[src/rtl/mul_arb.sv]
// ---------------------------------------------------------------------------
// mul_arb
//
// Round-robin arbiter and sequencer that shares one sequential 8x8 multiplier
// ("mul") among N requesters. A winner is picked in IDLE. Its operands are
// captured and driven to the multiplier, along with a one-cycle start. The
// operands are held while the multiplier runs. When the multiplier reports
// fin, the 17-bit product is returned to the winner with a one-cycle strobe.
//
// Optional feature macro: MUL_ARB_TIMEOUT_EN
//   Defined     : a watchdog counts WAIT cycles. When it reaches TMO without
//                 fin, the operation completes with rsp_err=1 and rsp_data=0.
//   Not defined : WAIT waits indefinitely and rsp_err is tied to 0.
//
// Parameters:
//   N    number of requesters (2..8)
//   TMO  watchdog limit in cycles (only meaningful with MUL_ARB_TIMEOUT_EN)
//
// Ports:
//   ck         in   clock, rising edge
//   rst_n      in   asynchronous active-low reset
//   req        in   [N]    per-requester level request, held until ack
//   a_in       in   [8N]   operand A, requester i in bits [8i+7:8i]
//   b_in       in   [8N]   operand B, same packing
//   ack        out  [N]    one-hot pulse: operands captured
//   rsp_valid  out  [N]    one-hot pulse: result ready
//   rsp_data   out  [17]   product, valid with rsp_valid
//   rsp_err    out         watchdog timeout flag, qualified by rsp_valid
//   busy       out         high whenever the sequencer is not IDLE
//   mul_a      out  [8]    operand A to the multiplier
//   mul_b      out  [8]    operand B to the multiplier
//   mul_start  out         start pulse to the multiplier
//   mul_o      in   [17]   product from the multiplier
//   mul_fin    in          completion flag from the multiplier
// ---------------------------------------------------------------------------
module mul_arb #(
  parameter int N   = 4,
  parameter int TMO = 16
) (
  input  logic           ck,
  input  logic           rst_n,
  input  logic [N-1:0]   req,
  input  logic [8*N-1:0] a_in,
  input  logic [8*N-1:0] b_in,
  output logic [N-1:0]   ack,
  output logic [N-1:0]   rsp_valid,
  output logic [16:0]    rsp_data,
  output logic           rsp_err,
  output logic           busy,
  output logic [7:0]     mul_a,
  output logic [7:0]     mul_b,
  output logic           mul_start,
  input  logic [16:0]    mul_o,
  input  logic           mul_fin
);

  localparam int IW = $clog2(N);

  typedef enum logic [1:0] {
    IDLE  = 2'd0,
    START = 2'd1,
    WAIT  = 2'd2,
    DONE  = 2'd3
  } state_t;

  // Catch illegal configurations at elaboration time.
  if (N < 2 || N > 8 || TMO < 1) begin : g_bad_param
    $error("mul_arb: N must be 2..8 and TMO must be positive");
  end

  state_t         state, state_nxt;
  logic [IW-1:0]  grant, grant_nxt;
  logic [IW-1:0]  ptr, ptr_nxt;
  logic [7:0]     mul_a_nxt, mul_b_nxt;
  logic [N-1:0]   ack_nxt, rsp_valid_nxt;
  logic [16:0]    rsp_data_nxt;
  logic           mul_start_nxt;
  logic           busy_nxt;

  logic           rr_found;
  logic [IW-1:0]  rr_idx;
  int             rr_cand;

`ifdef MUL_ARB_TIMEOUT_EN
  localparam int CW = $clog2(TMO + 1);
  logic [CW-1:0]  tmo_cnt, tmo_cnt_nxt;
  logic           rsp_err_q, rsp_err_nxt;
  assign rsp_err = rsp_err_q;
`else
  assign rsp_err = 1'b0;
`endif

  // Round-robin search: the first requester at or after ptr, wrapping at N.
  // The wrap is done by subtraction so that N need not be a power of two.
  always_comb begin
    rr_found = 1'b0;
    rr_idx   = '0;
    rr_cand  = 0;
    for (int k = 0; k < N; k++) begin
      rr_cand = int'(ptr) + k;
      if (rr_cand >= N) rr_cand = rr_cand - N;
      if (!rr_found && req[rr_cand]) begin
        rr_found = 1'b1;
        rr_idx   = IW'(rr_cand);
      end
    end
  end

  // Next-state and next-output logic. Every output is registered from these
  // *_nxt values, so no input reaches an output combinationally. The ack and
  // start pulses are launched on the IDLE->START edge. rsp_valid is launched
  // on the WAIT->DONE edge, so each pulse is high during exactly the state
  // that owns it.
  always_comb begin
    state_nxt     = state;
    grant_nxt     = grant;
    ptr_nxt       = ptr;
    mul_a_nxt     = mul_a;
    mul_b_nxt     = mul_b;
    rsp_data_nxt  = rsp_data;
    ack_nxt       = '0;
    rsp_valid_nxt = '0;
    mul_start_nxt = 1'b0;
`ifdef MUL_ARB_TIMEOUT_EN
    tmo_cnt_nxt   = tmo_cnt;
    rsp_err_nxt   = rsp_err_q;
`endif

    case (state)
      IDLE: begin
        if (rr_found) begin
          grant_nxt       = rr_idx;
          mul_a_nxt       = a_in[8*rr_idx +: 8];
          mul_b_nxt       = b_in[8*rr_idx +: 8];
          ack_nxt[rr_idx] = 1'b1;
          mul_start_nxt   = 1'b1;
          state_nxt       = START;
        end
      end

      START: begin
        state_nxt = WAIT;
`ifdef MUL_ARB_TIMEOUT_EN
        tmo_cnt_nxt = '0;
`endif
      end

      WAIT: begin
        // A fin in the expiry cycle still counts as a normal completion.
        if (mul_fin) begin
          rsp_data_nxt         = mul_o;
          rsp_valid_nxt[grant] = 1'b1;
          ptr_nxt              = (int'(grant) == N - 1) ? '0 : grant + 1'b1;
          state_nxt            = DONE;
`ifdef MUL_ARB_TIMEOUT_EN
          rsp_err_nxt          = 1'b0;
`endif
        end
`ifdef MUL_ARB_TIMEOUT_EN
        else if (tmo_cnt == CW'(TMO)) begin
          rsp_data_nxt         = '0;
          rsp_err_nxt          = 1'b1;
          rsp_valid_nxt[grant] = 1'b1;
          ptr_nxt              = (int'(grant) == N - 1) ? '0 : grant + 1'b1;
          state_nxt            = DONE;
        end
        else begin
          tmo_cnt_nxt = tmo_cnt + 1'b1;
        end
`endif
      end

      DONE: begin
        state_nxt = IDLE;
      end

      default: begin
        state_nxt = IDLE;
      end
    endcase

    busy_nxt = (state_nxt != IDLE);
  end

  // State register and output flops. The multiplier itself has no reset, so
  // a reset here simply abandons any operation in flight. A late fin from
  // that operation is ignored because only WAIT looks at mul_fin.
  always_ff @(posedge ck or negedge rst_n) begin
    if (!rst_n) begin
      state     <= IDLE;
      grant     <= '0;
      ptr       <= '0;
      mul_a     <= '0;
      mul_b     <= '0;
      ack       <= '0;
      rsp_valid <= '0;
      rsp_data  <= '0;
      mul_start <= 1'b0;
      busy      <= 1'b0;
    end else begin
      state     <= state_nxt;
      grant     <= grant_nxt;
      ptr       <= ptr_nxt;
      mul_a     <= mul_a_nxt;
      mul_b     <= mul_b_nxt;
      ack       <= ack_nxt;
      rsp_valid <= rsp_valid_nxt;
      rsp_data  <= rsp_data_nxt;
      mul_start <= mul_start_nxt;
      busy      <= busy_nxt;
    end
  end

`ifdef MUL_ARB_TIMEOUT_EN
  // Watchdog counter and error flag.
  always_ff @(posedge ck or negedge rst_n) begin
    if (!rst_n) begin
      tmo_cnt   <= '0;
      rsp_err_q <= 1'b0;
    end else begin
      tmo_cnt   <= tmo_cnt_nxt;
      rsp_err_q <= rsp_err_nxt;
    end
  end
`endif

endmodule

[config.mk]
export PLATFORM = asap7
export DESIGN_NAME = mul_arb
export DESIGN_NICKNAME = d
export VERILOG_FILES = /design/src/rtl/mul_arb.sv
export SDC_FILE = /design/constraint.sdc
export NUM_CORES = 1
export LEC_CHECK = 0
export BUFFER_PORTS_ARGS = -buffer_cell BUFx2_ASAP7_75t_R
export CORE_MARGIN = 1.5
export CORE_UTILIZATION = 25
export CORNER = WC
export CTS_CLUSTER_DIAMETER = 30
export DETAILED_ROUTE_END_ITERATION = 10
export GPL_ROUTABILITY_DRIVEN = 0
export PLACE_DENSITY = 0.5
export REMOVE_ABC_BUFFERS = 1
export SLEW_MARGIN = 20
export SYNTH_ARGS = -nofsm -noshare
export SYNTH_HDL_FRONTEND = slang
export SYNTH_SLANG_ARGS = --single-unit
[constraint.sdc]
# times in ps, capacitances in fF
create_clock -name ck -period 430 [get_ports ck]
set_clock_uncertainty 20 [all_clocks]
set_input_delay 64.5 -clock ck [delete_from_list [all_inputs] [get_ports ck]]
set_output_delay 64.5 -clock ck [all_outputs]
set_load 5 [all_outputs]
# --- Word level (Yosys, flattened, before mapping) ---
# Index checks and enable logic that the tools add are counted.
classes:
  magnitude_cmp: 12
  muxes: 38
  addsub: 8
  n_shift: 2
  reduce_logical: 12
  eq_ne: 4
op_table:
  columns: ["op", "n"]
  rows:
  - ["< comparator 32 x 4 -> 1 bit, second input constant", 4]
  - ["2-to-1 mux 32 bit", 4]
  - ["indexed part select 32 x 6 -> 8 bit", 2]
  - ["2-to-1 mux 1 bit", 16]
  - ["2-to-1 mux 4 bit", 4]
  - ["2-to-1 mux 2 bit", 7]
  - ["subtractor 3 x 3 -> 4 bit, second input constant", 3]
  - [">= comparator 3 bit, second input constant", 3]
  - ["binary-select mux 1 bit (select 2 bit)", 4]
  - ["one-hot mux 2 bit (4 select lines)", 1]
  - ["adder 2 x 2 -> 3 bit, second input constant", 2]
  - ["< comparator 2 x 3 -> 1 bit, second input constant", 2]
  - ["logical AND 1 bit", 5]
  - ["demux 1 bit (select 2 bit)", 2]
  - ["equality test 2 x 1 -> 1 bit, second input constant", 2]
  - ["equality test 2 bit, second input constant", 2]
  - [">= comparator 2 x 1 -> 1 bit, second input constant", 2]
  - ["AND reduction 2 bit", 2]
  - ["subtractor 2 x 3 -> 4 bit, second input constant", 1]
  - ["adder 2 x 1 -> 3 bit, second input constant", 1]
  - [">= comparator 2 x 3 -> 1 bit, second input constant", 1]
  - ["zero test 1 bit", 3]
  - ["adder 2 x 1 -> 2 bit, second input constant", 1]
  - ["zero test 2 bit", 1]
  - ["nonzero test 2 bit", 1]
word_totals:
  word_cells: 86
  register_bits: 49
  output_inout_bits: 44
  inputBits: 88

# --- Longest topological paths before layout ---
depth:
  ltp_word: 21
  depth_mapped: 7
  mapped_depth_nobuf: 5

# --- Worst setup path after synthesis ---
# Ideal clock, no wire load.
synth_path:
  kind: "flip-flop to flip-flop"
  startpoint: "register ptr[0]"
  endpoint: "register mul_a[1]"
  setup_ps: 34.6
  synth_period_minus_slack_ps: 399.4
  setup_slack_ps: 30.6
  path_buffers: 2
  arrival_ps: 344.7
  stages_incl_launch_ff: 8
  required_time_ps: 375.4
  path_cell_list: "DFFASRHQNx1 -> BUFx6f -> NAND2x1 -> AO21x1 -> OA21x2 -> BUFx3 -> AO32x1 -> OA31x2"
synth_between:
  elab_chain_len: 16
  elab_cells_between_ends: 43
  classes_between: "add/sub: 7; order compare: 4; shift: 1; mux: 24; reduce/logical: 7"
synth_lines:
  columns: ["item", "line", "source"]
  rows:
  - ["start, declared", "73", "logic [IW-1:0] ptr, ptr_nxt;"]
  - ["start signal, assigned", "203", "ptr <= ptr_nxt;"]
  - ["branches (longest 16 deep; another with subtractor 3 x 3 -> 4 bit)", null, null]
  - ["end signal, assigned", "204", "mul_a <= mul_a_nxt;"]
  - ["end, declared", "50", "output logic [7:0] mul_a,"]
# Parallel ways; which one is timed is not known. The select of a mux whose other input is x is not followed.
# A chain may end at the register's enable or synchronous reset.

# --- Worst setup path after layout ---
layout_path:
  startpoint: "register ptr[1]"
  endpoint: "register mul_a[2]"
# The elaborated chain is that of the path after synthesis.

==> impl_metrics.csv <==
group,metric,value,unit
outcome,status,"complete, no violations",
floorplanning,start_util,25.5,%
drt,drt_pre_antenna_iters,3,
critical_path,reg2reg_depth,7,
cts,htree_num_levels,2,
timing,fmax,2390,MHz
power,clkPwrFrac,8.0,%
critical_path,crit_type,"flop to flop",
critical_path,arrival,477,ps
global_route,overflow,0,
drt,drc_errors,0,
timing,tightest_slew,140,ps
cts,cts_tree,"built",
timing,hold_viol_final,0,
flow_run,drv_cap,0,
global_route,grt_pass1_vias,3528,
timing,finalSetupViolCount,0,
critical_path,path_buf_inv,2,
power,swShare,43.2,%
synthesis,synth_comb_area_leader,"compound AO/OA/AOI/OAI gates",
power,internal-power,0.000385,W
power,p_sw,0.000294,W
critical_path,cpPeakStageDelay,95,ps
floorplanning,num_io_pins,132,
cts,clk_latency,85,ps
cts,clock_sinks,49,
critical_path,crit_chain,"BUFx6f -> OAI21x1 -> AO221x2 -> BUFx3 -> OA211x2 -> OA21x2 -> OA31x2",
floorplanning,fp.dieArea,262,um2
synthesis,syn-instance-count,302,
critical_path,cp.depth,7,
floorplanning,rows,48,
final_layout,nets,579,
synthesis,yosysWarnings,1,
synthesis,syn-cell-area,43.5,um2
drt,first_iter_violations,76,
floorplanning,die_w,16.2,um
drt,vias,3621,
synthesis,synth_compound_area_share,34.2,%
synthesis,synth-simple-area-share,11.7,%
synthesis,yosys_most_used_dff,"DFFASRHQNx1",
synthesis,synth-seq-area-share,42.7,%
timing,drv_slew,0,
synthesis,ys_types,32,
timing,post-route-period-util,97.3,%
cts,cts_buffers,5,
cts,cts.clk_slew.worst_paths,42,ps
power,p_total,0.000680,W
drt,drt_wl_total,1.28,mm
synthesis,synthArstFlopShare,100,%
final_layout,n_antenna_cell,0,
global_route,grt_max_degree,38,
synthesis,ys_seq_elements,49,
synthesis,syn_area_per_cell,0.144,um2
floorplanning,die_h,16.2,um
placed_design,port_buffers,130,
timing,fin_crit,418,ps
final_layout,fin_cells,588,
placed_design,dpl.cell_count,572,
critical_path,path_max_fanout,16,
timing,rsz0062_at_grt,"true",
global_route,track_usage,5.77,%
worst_hold_path,min_path_cells,3,
critical_path,cp.required,489,ps
critical_path,end_kind,"flop",
critical_path,start_kind,"flop",
timing,slew_headroom,56.3,%
worst_hold_path,holdCritPathClass,"input port to flop",
synthesis,synth_xor_area_share,0.738,%
drt,vias_per_cell,6.16,
cts,root_buffer,"BUFx4",
power,combPwrFrac,62.8,%
global_route,grt_pass1_wl,1.92,mm
drt,ant_nets,0,
synthesis,synthAdderAreaFrac,0,%
placed_design,hpwl,999,um
drt,wl_per_cell,2.17,um
power,seqPwrFrac,29.2,%
critical_path,critical-path-top-delay-family,"compound AO/OA/AOI/OAI gates",
floorplanning,core,171,um2
critical_path,cp_slowest_cell,"DFFASRHQNx1",
cts,clockBufferDepth,2,
final_layout,drive_above_1_share,54.1,%
final_layout,area_growth,35.3,%
power,p_per_area,11600,mW/mm2
power,p_leak,550,nW
power,ir_drop,2.37,mV
## worst register-to-register path, stage delays in order (launching register included)
cell,delay [ps]
DFFASRHQNx1,95
BUFx6f,37
OAI21x1,18
AO221x2,58
BUFx3,45
OA211x2,65
OA21x2,39
OA31x2,36
## cells by family (layout without fill, tap and decap cells)
logic type / count (synthesis) / count (layout)
AO/OA/AOI/OAI: 119 / 121
flip-flops: 49 / 49
AND/OR/NAND/NOR: 54 / 54
other: 2 / 50
buffers and inverters: 76 / 216
XOR/XNOR: 2 / 2
## routing by layer
layer | share of wire (%) | routed length (um) | global-route usage (%) | up-vias
M5 | 6.4 | 82 | 2.52 | 0
M4 | 9.9 | 126 | 2.43 | 71
M1 | - | - | - | 1383
M3 | 44 | 559 | 10.3 | 232
M2 | 40 | 509 | 13.1 | 1935
M6 | 0 | 0 | 0 | 0
M7 | 0 | 0 | 0 | -
## placed cells by master (no fill, tap or decap), types with 2 or more instances in the layout
cell,n
BUFx6f,3
BUFx4,5
OA211x2,35
OAI21x1,2
NAND2x1,20
AOI211x1,2
INVx2,3
AO32x1,16
BUFx3,8
AO21x1,21
OR2x2,3
OA31x2,16
AO22x1,3
AND3x1,7
AND2x2,17
INVx1,50
DFFASRHQNx1,49
OA21x2,24
TIEHIx1,49
BUFx2,144
## power groups by stage
stage / logic [W] / registers, W / clock network [W]
after floorplan: 0.000307 / 0.000204 / 0
after global placement: 0.000419 / 0.000205 / 0
after detailed placement: 0.000420 / 0.000205 / 0
after CTS: 0.000429 / 0.000199 / 0.0000570
after global routing: 0.000449 / 0.000202 / 0.0000597
final: 0.000427 / 0.000199 / 0.0000545
## worst paths after layout
| check | from | endpoint | slack, ps |
|---|---|---|---|
| worst max-delay path | ptr[1] | mul_a[2] | 12 |
| worst min-delay path | mul_o[5] | rsp_data[5] | 8 |
| worst max register to register | ptr[1] | mul_a[2] | 12 |
| worst min register to register | rsp_data[2] | rsp_data[2] | 81 |
| max in group asynchronous | rst_n | rsp_valid[1] | 333 |
| min in group asynchronous | rst_n | mul_b[5] | 11 |
## sequential cells by signal (all words and copies together), names as in the netlist
signal	cells
ack	4
busy	1
grant	2
mul_a	8
mul_b	8
mul_start	1
ptr	2
rsp_data	17
rsp_valid	4
state	2
## stage by stage
| step | setup slack [ps] | area [um2] | hold slack [ps] | TNS [ps] | util, % |
|---|---|---|---|---|---|
| floorplan | -15.0 | 43.4 | 16.3 | -237 | - |
| global placement | 1.43 | 57.3 | 61.4 | 0 | 33.6 |
| detailed placement | -5.01 | 57.3 | 61.4 | -35.4 | 33.6 |
| CTS | 9.11 | 58.5 | 4.64 | 0 | 34.3 |
| global route | -0.133 | 58.8 | 0.602 | -0.133 | 34.5 |
| finish | 11.7 | 58.8 | 7.53 | 0 | 34.5 |
## what timing repair did
action / CTS / global route
hold endpoints to repair: 13 / 0
hold buffers: 3 / 0
gates resized for setup: 0 / 1
endpoints found under the setup margin: 16 / 16
gates cloned: 0 / 2
pin swaps: 0 / 3
setup buffers: 2 / 1
## Yosys cell counts (2+ instances only)
library cell | instances | area (um2)
OA211x2 | 34 | 3.97
DFFASRHQNx1 | 49 | 18.6
AO21x1 | 21 | 1.84
BUFx3 | 5 | 0.437
INVx2 | 3 | 0.175
AO22x1 | 3 | 0.394
BUFx6f | 5 | 0.729
AND2x2 | 17 | 1.49
OA21x2 | 23 | 2.35
OR2x2 | 3 | 0.262
BUFx4f | 2 | 0.233
OAI21x1 | 2 | 0.233
INVx1 | 50 | 2.19
NAND2x1 | 20 | 1.75
OA31x2 | 16 | 3.50
AOI211x1 | 2 | 0.350
AND3x1 | 7 | 0.612
BUFx2 | 11 | 0.802
AO32x1 | 16 | 1.87
## cell type report
class / count / area (um2)
fillers: 870 / 112
inverters: 53 / 2.36
multi-input cells: 177 / 20.5
well taps: 96 / 2.80
repair buffers: 155 / 11.7
clock inverters: 2 / 0.175
flip-flops and latches: 49 / 18.6
tie cells: 50 / 2.19
clock buffers: 6 / 0.583
No activity file was read; power rests on OpenSTA's default activity.
